<file path="src/rtl/watch_set_ctrl.sv">
// -----------------------------------------------------------------------------
// watch_set_ctrl
// Two-button time-setting controller for a BCD watch counter.
// Mode cycles RUN -> SET_HOUR -> SET_MIN -> COMMIT -> RUN. Up increments the
// field being edited. COMMIT pulses load for one cycle. An edit that sees no
// accepted press for TIMEOUT_CYC cycles is dropped and the block returns to RUN.
//
// Optional feature macro: WATCH_SET_BLINK_EN
//   When it is defined, the field being edited blinks through blank_mask.
//   When it is undefined, blank_mask is constant 0 and no blink counter exists.
//
// Ports
//   clk                      1 kHz system clock, rising edge
//   rst                      asynchronous active-high reset
//   btn_mode, btn_up         raw active-high buttons (asynchronous to clk)
//   cur_{h,m}_{ten,one}      live BCD time from the watch counter
//   set_{h,m}_{ten,one}      BCD edit registers
//   load                     one-cycle strobe: counter takes the set_* values
//   hold                     high while editing; the counter freezes
//   mode                     0 RUN, 1 SET_HOUR, 2 SET_MIN, 3 COMMIT
//   blank_mask               per-digit blank request, bit5 h_ten .. bit0 s_one
// -----------------------------------------------------------------------------
module watch_set_ctrl #(
    parameter int DEBOUNCE_CYC = 20,
    parameter int TIMEOUT_CYC  = 10000,
    parameter int BLINK_HALF   = 500
) (
    input  logic       clk,
    input  logic       rst,
    input  logic       btn_mode,
    input  logic       btn_up,
    input  logic [3:0] cur_h_ten,
    input  logic [3:0] cur_h_one,
    input  logic [3:0] cur_m_ten,
    input  logic [3:0] cur_m_one,
    output logic [3:0] set_h_ten,
    output logic [3:0] set_h_one,
    output logic [3:0] set_m_ten,
    output logic [3:0] set_m_one,
    output logic       load,
    output logic       hold,
    output logic [1:0] mode,
    output logic [5:0] blank_mask
);

    localparam int DW = $clog2(DEBOUNCE_CYC + 1);
    localparam int IW = $clog2(TIMEOUT_CYC + 1);

    typedef enum logic [1:0] {
        ST_RUN    = 2'd0,
        ST_HOUR   = 2'd1,
        ST_MIN    = 2'd2,
        ST_COMMIT = 2'd3
    } state_t;

    state_t state_q, state_d;

    // ---------------- button conditioning ----------------
    // Index 0 = mode, 1 = up.
    logic [1:0] btn_raw;
    logic [1:0] press;

    assign btn_raw = {btn_up, btn_mode};

    genvar gi;
    generate
        for (gi = 0; gi < 2; gi++) begin : g_btn
            logic          s1_q, s2_q;
            logic          last_q;      // value of the current run of samples
            logic [DW-1:0] cnt_q;       // length of that run, saturating
            logic          lvl_q, lvl_prev_q;
            // arm_q is set only once a stable low has been accepted, so a
            // button held through reset release cannot produce an event.
            logic          arm_q;

            always_ff @(posedge clk or posedge rst) begin
                if (rst) begin
                    s1_q       <= 1'b0;
                    s2_q       <= 1'b0;
                    last_q     <= 1'b0;
                    cnt_q      <= '0;
                    lvl_q      <= 1'b0;
                    lvl_prev_q <= 1'b0;
                    arm_q      <= 1'b0;
                end else begin
                    s1_q       <= btn_raw[gi];
                    s2_q       <= s1_q;
                    lvl_prev_q <= lvl_q;
                    if (s2_q != last_q) begin
                        last_q <= s2_q;
                        cnt_q  <= DW'(1);
                    end else begin
                        if (cnt_q != DW'(DEBOUNCE_CYC))
                            cnt_q <= cnt_q + DW'(1);
                        // This sample completes DEBOUNCE_CYC identical ones.
                        if (cnt_q == DW'(DEBOUNCE_CYC - 1)) begin
                            lvl_q <= last_q;
                            if (!last_q)
                                arm_q <= 1'b1;
                        end
                    end
                end
            end

            assign press[gi] = lvl_q & ~lvl_prev_q & arm_q;
        end
    endgenerate

    logic mode_ev, up_ev;
    assign mode_ev = press[0];
    assign up_ev   = press[1];

    // ---------------- idle timeout ----------------
    logic [IW-1:0] idle_q;
    logic          in_set;
    logic          timeout;

    assign in_set  = (state_q == ST_HOUR) || (state_q == ST_MIN);
    assign timeout = (idle_q == IW'(TIMEOUT_CYC - 1));

    // ---------------- FSM: state register ----------------
    always_ff @(posedge clk or posedge rst) begin
        if (rst)
            state_q <= ST_RUN;
        else
            state_q <= state_d;
    end

    // ---------------- FSM: next state ----------------
    // Any accepted event clears the idle counter, so it beats a same-cycle timeout.
    always_comb begin
        state_d = state_q;
        case (state_q)
            ST_RUN:    if (mode_ev) state_d = ST_HOUR;
            ST_HOUR:   if (mode_ev) state_d = ST_MIN;
                       else if (!up_ev && timeout) state_d = ST_RUN;
            ST_MIN:    if (mode_ev) state_d = ST_COMMIT;
                       else if (!up_ev && timeout) state_d = ST_RUN;
            ST_COMMIT: state_d = ST_RUN;
            default:   state_d = ST_RUN;
        endcase
    end

    always_ff @(posedge clk or posedge rst) begin
        if (rst)
            idle_q <= '0;
        else if (in_set && (state_d == state_q) && !mode_ev && !up_ev)
            idle_q <= idle_q + IW'(1);
        else
            idle_q <= '0;
    end

    // ---------------- edit registers ----------------
    logic [3:0] h_ten_q, h_one_q, m_ten_q, m_one_q;
    logic       cur_h_ok, cur_m_ok;

    // A corrupt live time is replaced by 00 so the edit registers stay legal.
    assign cur_h_ok = (cur_h_one <= 4'd9) &&
                      ((cur_h_ten < 4'd2) || ((cur_h_ten == 4'd2) && (cur_h_one <= 4'd3)));
    assign cur_m_ok = (cur_m_ten <= 4'd5) && (cur_m_one <= 4'd9);

    always_ff @(posedge clk or posedge rst) begin
        if (rst) begin
            h_ten_q <= 4'd0;
            h_one_q <= 4'd0;
            m_ten_q <= 4'd0;
            m_one_q <= 4'd0;
        end else begin
            case (state_q)
                ST_RUN: begin
                    if (mode_ev) begin
                        h_ten_q <= cur_h_ok ? cur_h_ten : 4'd0;
                        h_one_q <= cur_h_ok ? cur_h_one : 4'd0;
                        m_ten_q <= cur_m_ok ? cur_m_ten : 4'd0;
                        m_one_q <= cur_m_ok ? cur_m_one : 4'd0;
                    end
                end
                ST_HOUR: begin
                    if (up_ev && !mode_ev) begin
                        if ((h_ten_q == 4'd2) && (h_one_q == 4'd3)) begin
                            h_ten_q <= 4'd0;
                            h_one_q <= 4'd0;
                        end else if (h_one_q == 4'd9) begin
                            h_ten_q <= h_ten_q + 4'd1;
                            h_one_q <= 4'd0;
                        end else begin
                            h_one_q <= h_one_q + 4'd1;
                        end
                    end
                end
                ST_MIN: begin
                    if (up_ev && !mode_ev) begin
                        if (m_one_q == 4'd9) begin
                            m_one_q <= 4'd0;
                            m_ten_q <= (m_ten_q == 4'd5) ? 4'd0 : m_ten_q + 4'd1;
                        end else begin
                            m_one_q <= m_one_q + 4'd1;
                        end
                    end
                end
                default: ;
            endcase
        end
    end

    assign set_h_ten = h_ten_q;
    assign set_h_one = h_one_q;
    assign set_m_ten = m_ten_q;
    assign set_m_one = m_one_q;

`ifdef WATCH_SET_BLINK_EN
    localparam int BW = $clog2(2 * BLINK_HALF);
    logic [BW-1:0] blink_q;

    // Restarting on entry and on every up press keeps the field solid for
    // BLINK_HALF cycles after each change.
    always_ff @(posedge clk or posedge rst) begin
        if (rst)
            blink_q <= '0;
        else if ((state_d != state_q) || (up_ev && in_set))
            blink_q <= '0;
        else if (blink_q == BW'(2 * BLINK_HALF - 1))
            blink_q <= '0;
        else
            blink_q <= blink_q + BW'(1);
    end
`endif

    // ---------------- FSM: outputs ----------------
    always_comb begin
        mode       = state_q;
        load       = (state_q == ST_COMMIT);
        hold       = (state_q != ST_RUN);
        blank_mask = 6'b000000;
`ifdef WATCH_SET_BLINK_EN
        if (blink_q >= BW'(BLINK_HALF)) begin
            if (state_q == ST_HOUR)
                blank_mask = 6'b110000;
            else if (state_q == ST_MIN)
                blank_mask = 6'b001100;
        end
`endif
    end

endmodule

</file>
<file path="config.mk">
export PLATFORM = ihp-sg13g2
export DESIGN_NAME = watch_set_ctrl
export DESIGN_NICKNAME = d
export VERILOG_FILES = /design/src/rtl/watch_set_ctrl.sv
export SDC_FILE = /design/constraint.sdc
export NUM_CORES = 1
export LEC_CHECK = 0
export BUFFER_PORTS_ARGS = -buffer_cell sg13g2_buf_4
export CAP_MARGIN = 20
export CORE_MARGIN = 22
export CORE_UTILIZATION = 40
export CTS_CLUSTER_DIAMETER = 200
export DETAILED_ROUTE_END_ITERATION = 10
export PLACE_DENSITY = 0.68
export SLEW_MARGIN = 20
export SYNTH_ARGS = -nofsm -noshare
export SYNTH_HDL_FRONTEND = slang
export SYNTH_SLANG_ARGS = --single-unit
</file>
<file path="constraint.sdc">
create_clock -name clk -period 1.8 [get_ports clk]
set_clock_uncertainty 0.15 [all_clocks]
set_input_delay 0.09 -clock clk [delete_from_list [all_inputs] [get_ports clk]]
set_output_delay 0.09 -clock clk [all_outputs]
set_load 0.02 [all_outputs]
</file>
==> flow_summary_export.csv, run 1 <==
group,metric,value,unit
detailed_routing,vias,2171,
finish,design_area,5960,µm²
clocking,cts_max_path_buffers,2,
detailed_routing,wl,8470,µm
clocking,cts_htree_levels,3,
global_route,grt_usage,4.95,%
worst_setup_path,rr_worst_depth,6,
global_route,grt_pass1_vias,2250,
placement,portBuffers,39,
clocking,hold_buffers,15,
worst_setup_path,required,1760,ps
die,nWellTaps,0,
clocking,cts_setup_buffers,0,
min_path,hold_depth,4,
yosys,synth_top_area_share,53.1,%
placement,hpwl,6410,µm
clocking,cts_root_buf,"buf_4",
clocking,ctsResizeCount,0,
detailed_routing,ant_nets,0,
worst_setup_path,crit_arrival,1650,ps
timing,drv_fanout,0,
worst_setup_path,cp-end-kind,"register",
finish,antenna_cells,0,
clocking,clkSlewWorstSetupHoldPaths,50,ps
timing,finalSetupTns,0,ps
job,maxCapViolCount,0,
detailed_routing,drc,0,
timing,worst_slew_pin_slew,305,ps
timing,grt_setup_unrepaired,"false",
clocking,cts_tree,"built",
worst_setup_path,cp-start-kind,"register",
die,rows,29,
timing,min_period,1690,ps
timing,fin_crit_sh,93.9,%
clocking,clock_sinks,54,
worst_setup_path,r2r-end,"set_h_one[3]",
clocking,clock_latency,240,ps
detailed_routing,dr.pass1.iters,4,
yosys,synth_cell_types,33,
yosys,ys_top_cells_by_area,"dfrbpq_1, o21ai_1, xnor2_1",
detailed_routing,wire_per_inst,23.5,µm
yosys,ys.flop_type,"dfrbpq_1",
clocking,tritoncts.num_buffers,9,
global_route,antenna_found_initial,0,
yosys,ys.warnings.count,1,
pwr,pwr_density_cell,372,nW/µm²
timing,finalHoldViolCount,0,
die,start_util,40.8,%
global_route,overflow,0,
pwr,total_power,0.00222,W
finish,syn2layout_area_growth,19.5,%
yosys,synth_seq_area_share,53.1,%
worst_setup_path,timing.rr.start,"mode[0]",
timing,maxSlewHeadroom,87.9,%
finish,final_nets,381,
die,dieArea,24200,µm²
pwr,power_leakage,422,nW
die,ioPinCount,46,
yosys,avgSynthCellArea,17.3,µm²
global_route,grt_pass1_wl,13700,µm
yosys,ys_seq_elements,54,
placement,dpl-instance-area,5560,µm²
min_path,hp-class,"in -> reg",
worst_setup_path,r2r_setup_slack,110,ps
detailed_routing,initialDrtViolationCount,106,
die,core_region_area,12200,µm²
placement,gp_congestion,0.506,
run_status,status,"complete, no violations",
pwr,vdd_drop_max,0.00365,V
worst_setup_path,critPathCapture,"set_h_one[3]",
die,die-width,156,µm
timing,max_freq,592,MHz
worst_setup_path,worstSetupPathType,"reg -> reg",
die,die_y,156,µm
finish,fin_util,48.8,%
yosys,synth_cells,288,
finish,drive_gt1_share,18.6,%
worst_setup_path,critPathLaunch,"mode[0]",
yosys,yosys.area.top_type,"dfrbpq_1",
yosys,synth.cell_area,4990,µm²
finish,fillerInstances,712,
worst_setup_path,cp_max_fo,8,
detailed_routing,vias_per_cell,6.01,
global_route,grt_max_degree,9,
timing,finalMaxSlewViolations,0,
timing,setup_violations,0,
[layout make-up]
cell class / instances / area (µm²) / area share (%)
flip-flops and latches: 54 / 2650 / 44.4
multi-input cells: 199 / 2080 / 34.8
repair buffers: 70 / 938 / 15.7
clock buffers: 9 / 131 / 2.19
inverters: 21 / 114 / 1.92
tie cells: 6 / 43.5 / 0.731
clock inverters: 2 / 10.9 / 0.183
[stage by stage]
| step | instances | hold slack (ps) | setup slack, ps |
|---|---|---|---|
| after global routing | 361 | 17.5 | 28.3 |
| after global placement | 334 | 32.4 | 471 |
| after CTS | 360 | 1.85 | 118 |
| after floorplan | 293 | -27.8 | 406 |
| after detailed placement | 334 | 32.5 | 434 |
| final | 361 | 27.6 | 110 |
[synth_stat cells, types with 4 or more instances]
| master | number |
|---|---|
| dfrbpq_1 | 54 |
| o21ai_1 | 24 |
| nor2_1 | 23 |
| inv_1 | 21 |
| nand2_1 | 15 |
| a21oi_1 | 13 |
| xnor2_1 | 13 |
| xor2_1 | 12 |
| nand3_1 | 11 |
| nor2_2 | 11 |
| nor4_1 | 10 |
| a21o_1 | 9 |
| buf_1 | 8 |
| nand2b_1 | 8 |
| nor3_1 | 7 |
| nand4_1 | 6 |
| and2_1 | 5 |
| a221oi_1 | 4 |
| a22oi_1 | 4 |
| nand3b_1 | 4 |
[cell families (layout without fill, tap and decap cells)]
| logic type | Yosys count | after routing | synth area share, % |
|---|---|---|---|
| xor+xnor | 25 | 25 | 7.28 |
| other cells | 1 | 6 | 0.146 |
| mux | 3 | 3 | 1.09 |
| buf+inv | 34 | 102 | 5.17 |
| compound gates | 56 | 56 | 11.6 |
| simple gates | 115 | 115 | 21.6 |
| flops | 54 | 54 | 53.1 |
[flip-flops by register name, summed over array words and instances, names as in the netlist]
signal            cells
set_h_ten             4
set_h_one             4
g_btn.arm_q           2
mode                  2
g_btn.last_q          2
g_btn.cnt_q          10
set_m_ten             4
set_m_one             4
g_btn.lvl_prev_q      2
g_btn.lvl_q           2
idle_q               14
g_btn.s2_q            2
g_btn.s1_q            2
[routing by layer]
layer   vias up  GRT usage (%)  wire (µm)
Metal1     1159              -          -
Metal2      969           13.5       4900
Metal3       43           7.03       3310
Metal4        0         0.0956        256
Metal5        -              0          0
[where the power goes]
group	total, W	switching [W]	internal [W]
Combinational	0.000134	0.0000651	0.0000686
Sequential	0.00165	0.0000201	0.00163
Clock	0.000436	0.000248	0.000188
[worst max-delay path, stage by stage, from the launching register on]
cell           delay [ps]
dfrbpq_1              240
nor2b_1               130
buf_1                 160
nor4_1                280
a21oi_1               130
dlygate4sd3_1         400
o21ai_1                80
[worst min path at each step]
| stage | startpoint | endpoint | slack, ps |
|---|---|---|---|
| global placement | btn_mode | g_btn[0].s1_q | 30 |
| floorplan | btn_mode | g_btn[0].s1_q | -30 |
| finish | cur_h_ten[3] | set_h_one[2] | 30 |
| global route | cur_h_ten[3] | set_h_one[2] | 20 |
| CTS | cur_h_one[2] | set_h_one[2] | 2 |
| detailed placement | btn_mode | g_btn[0].s1_q | 30 |
[layout by cell type (no fill, tap or decap), types with 2 or more instances in the layout]
master	count
nand4_1	6
nor2_2	11
dlygate4sd3_1	16
mux2_1	3
and4_1	3
a21oi_2	2
nand3b_1	4
nand2b_2	2
buf_4	48
buf_1	14
a21oi_1	13
dfrbpq_1	54
xor2_1	12
nor2b_2	2
nor4_1	10
tielo	6
a221oi_1	4
nor2_1	23
a21o_1	9
xnor2_1	13
nand2b_1	8
inv_1	23
nand3_1	11
and2_1	5
nor2b_1	3
a22oi_1	4
nor3_1	7
o21ai_1	24
nand2_1	15
or2_1	3
Note: power is estimated with default switching activity, not from simulation.
==> run 2: changes to the inputs <==
CORE_MARGIN = 20   (was 22)
CTS_CLUSTER_SIZE = 8   (was unset)
==> run 2 against run 1 <==
Final cell count stayed put. Routed wire length fell by 6.8%. Clock-buffer cell count is the same. Flip-flop and latch count is the same. Hold slack lost 7.7 ps. Die area fell by 5.1%. Final area hardly changed. Utilization up 1.7 points. Combinational power is essentially flat. Non-clock buffer count stayed put.
==> flow_summary_export.csv, run 2 (same netlist as run 1, synthesis figures left out) <==
group,metric,value,unit
worst_setup_path,cp_max_fo,8,
die,nWellTaps,0,
die,ioPinCount,46,
timing,setup_violations,0,
die,core_region_area,11800,µm²
detailed_routing,wl,7900,µm
finish,fin_util,50.5,%
detailed_routing,dr.pass1.iters,4,
timing,maxSlewHeadroom,86.8,%
placement,gp_congestion,0.519,
placement,dp_cells,334,
worst_setup_path,timing.rr.start,"mode[1]",
worst_setup_path,required,1760,ps
pwr,power_leakage,397,nW
detailed_routing,route.metal3.wl,3180,µm
timing,finalMaxSlewViolations,0,
job,maxCapViolCount,0,
global_route,grt_pass1_wl,13100,µm
global_route,grt_pass1_vias,2191,
global_route,overflow,0,
timing,worst_slew_pin_slew,330,ps
pwr,vdd_drop_max,0.00318,V
timing,whs,19.9,ps
timing,min_period,1600,ps
finish,largestRegisters,"idle_q x14, g_btn.cnt_q x10",
run_status,status,"complete, no violations",
finish,top_register,"idle_q",
global_route,grt_max_degree,9,
worst_setup_path,worstSetupPathType,"reg -> reg",
detailed_routing,wl_metal2,4550,µm
detailed_routing,vias,2110,
clocking,hold_buffers,16,
finish,syn2layout_area_growth,19.5,%
clocking,cts_htree_levels,3,
die,dieArea,23000,µm²
timing,finalSetupTns,0,ps
worst_setup_path,r2r-end,"set_h_one[2]",
clocking,cts_setup_buffers,0,
detailed_routing,route.metal4.wl,168,µm
die,die-width,152,µm
placement,portBuffers,39,
clocking,tritoncts.num_buffers,9,
detailed_routing,wire_per_inst,21.9,µm
worst_setup_path,cp-end-kind,"register",
pwr,total_power,0.00222,W
worst_setup_path,r2r_setup_slack,200,ps
finish,final_nets,381,
finish,largest_reg_flops,14,
timing,finalHoldViolCount,0,
global_route,antenna_found_initial,0,
worst_setup_path,rr_worst_depth,5,
worst_setup_path,crit_arrival,1560,ps
timing,drv_fanout,0,
clocking,cts_max_path_buffers,2,
finish,stdcell_count,361,
die,die_y,152,µm
clocking,cts_tree,"built",
min_path,worstHoldStart,"cur_h_ten[2]",
worst_setup_path,cp-start-kind,"register",
clocking,clkSlewWorstSetupHoldPaths,50,ps
min_path,hold_depth,4,
detailed_routing,drc,0,
detailed_routing,initialDrtViolationCount,73,
finish,antenna_cells,0,
finish,mostFrequentLayoutCells,"dfrbpq_1, buf_4, o21ai_1",
clocking,cts_root_buf,"buf_4",
min_path,hp-class,"in -> reg",
pwr,pwr_density_cell,372,nW/µm²
detailed_routing,vias_per_cell,5.84,
finish,drive_gt1_share,18.3,%
clocking,clock_latency,240,ps
min_path,hold_end,"set_h_one[3]",
finish,layout_commonest_cell,"dfrbpq_1",
clocking,ctsResizeCount,0,
die,start_util,42.3,%
placement,hpwl,6030,µm
finish,fillerInstances,672,
global_route,grt_usage,4.86,%
timing,fin_crit_sh,89.0,%
clocking,clock_sinks,54,
timing,max_freq,624,MHz
timing,grt_setup_unrepaired,"false",
die,rows,28,
detailed_routing,ant_nets,0,
[run 2: cell count changes in the layout (fill, tap and decap cells not counted)]
| cell | previous run | this run |
|---|---|---|
| buf_2 | 1 | 0 |
| buf_1 | 14 | 15 |
[run 2: cell type report]
type / instances / area (µm²) / area share (%)
inverter: 21 / 114 / 1.92
timing repair buffer: 70 / 936 / 15.7
multi-input combinational: 199 / 2080 / 34.8
tie: 6 / 43.5 / 0.731
sequential: 54 / 2650 / 44.4
clock buffer: 9 / 131 / 2.19
clock inverter: 2 / 10.9 / 0.183
[run 2: worst max-delay path by stage]
stage | from | endpoint | depth (start not counted) | slack [ps]
finish | mode[1] | set_h_one[2] | 5 | 200
global route | mode[1] | set_h_one[2] | 5 | 70
CTS | mode[1] | set_h_one[2] | 5 | 220
detailed placement | mode[0] | set_h_ten[1] | 5 | 420
global placement | mode[0] | set_h_ten[1] | 5 | 430
floorplan | rst | g_btn[0].arm_q | 1 | 410
[run 2: report_power, final]
group	total, W	switching (W)	internal (W)
Clock	0.000433	0.000245	0.000188
Sequential	0.00165	0.0000207	0.00163
Combinational	0.000133	0.0000634	0.0000693
[run 2: layer usage]
layer	vias to the layer above	global-route usage (%)	part of all wire, %
Metal1	1165	-	-
Metal2	912	12.8	58
Metal3	33	7.20	40
Metal4	0	0.138	2.1
Metal5	-	0	0
[run 2: through the flow]
| step | setup slack (ps) | area, µm² |
|---|---|---|
| finish | 198 | 5960 |
| global route | 73.3 | 5960 |
| CTS | 220 | 5960 |
| detailed placement | 423 | 5550 |
| global placement | 434 | 5550 |
| floorplan | 406 | 5020 |
[run 2: critical path, cell delays in order (launching register included)]
cell	delay, ps
dfrbpq_1	290
nor2b_1	170
nor4_1	260
a21oi_1	120
dlygate4sd3_1	410
o21ai_1	80
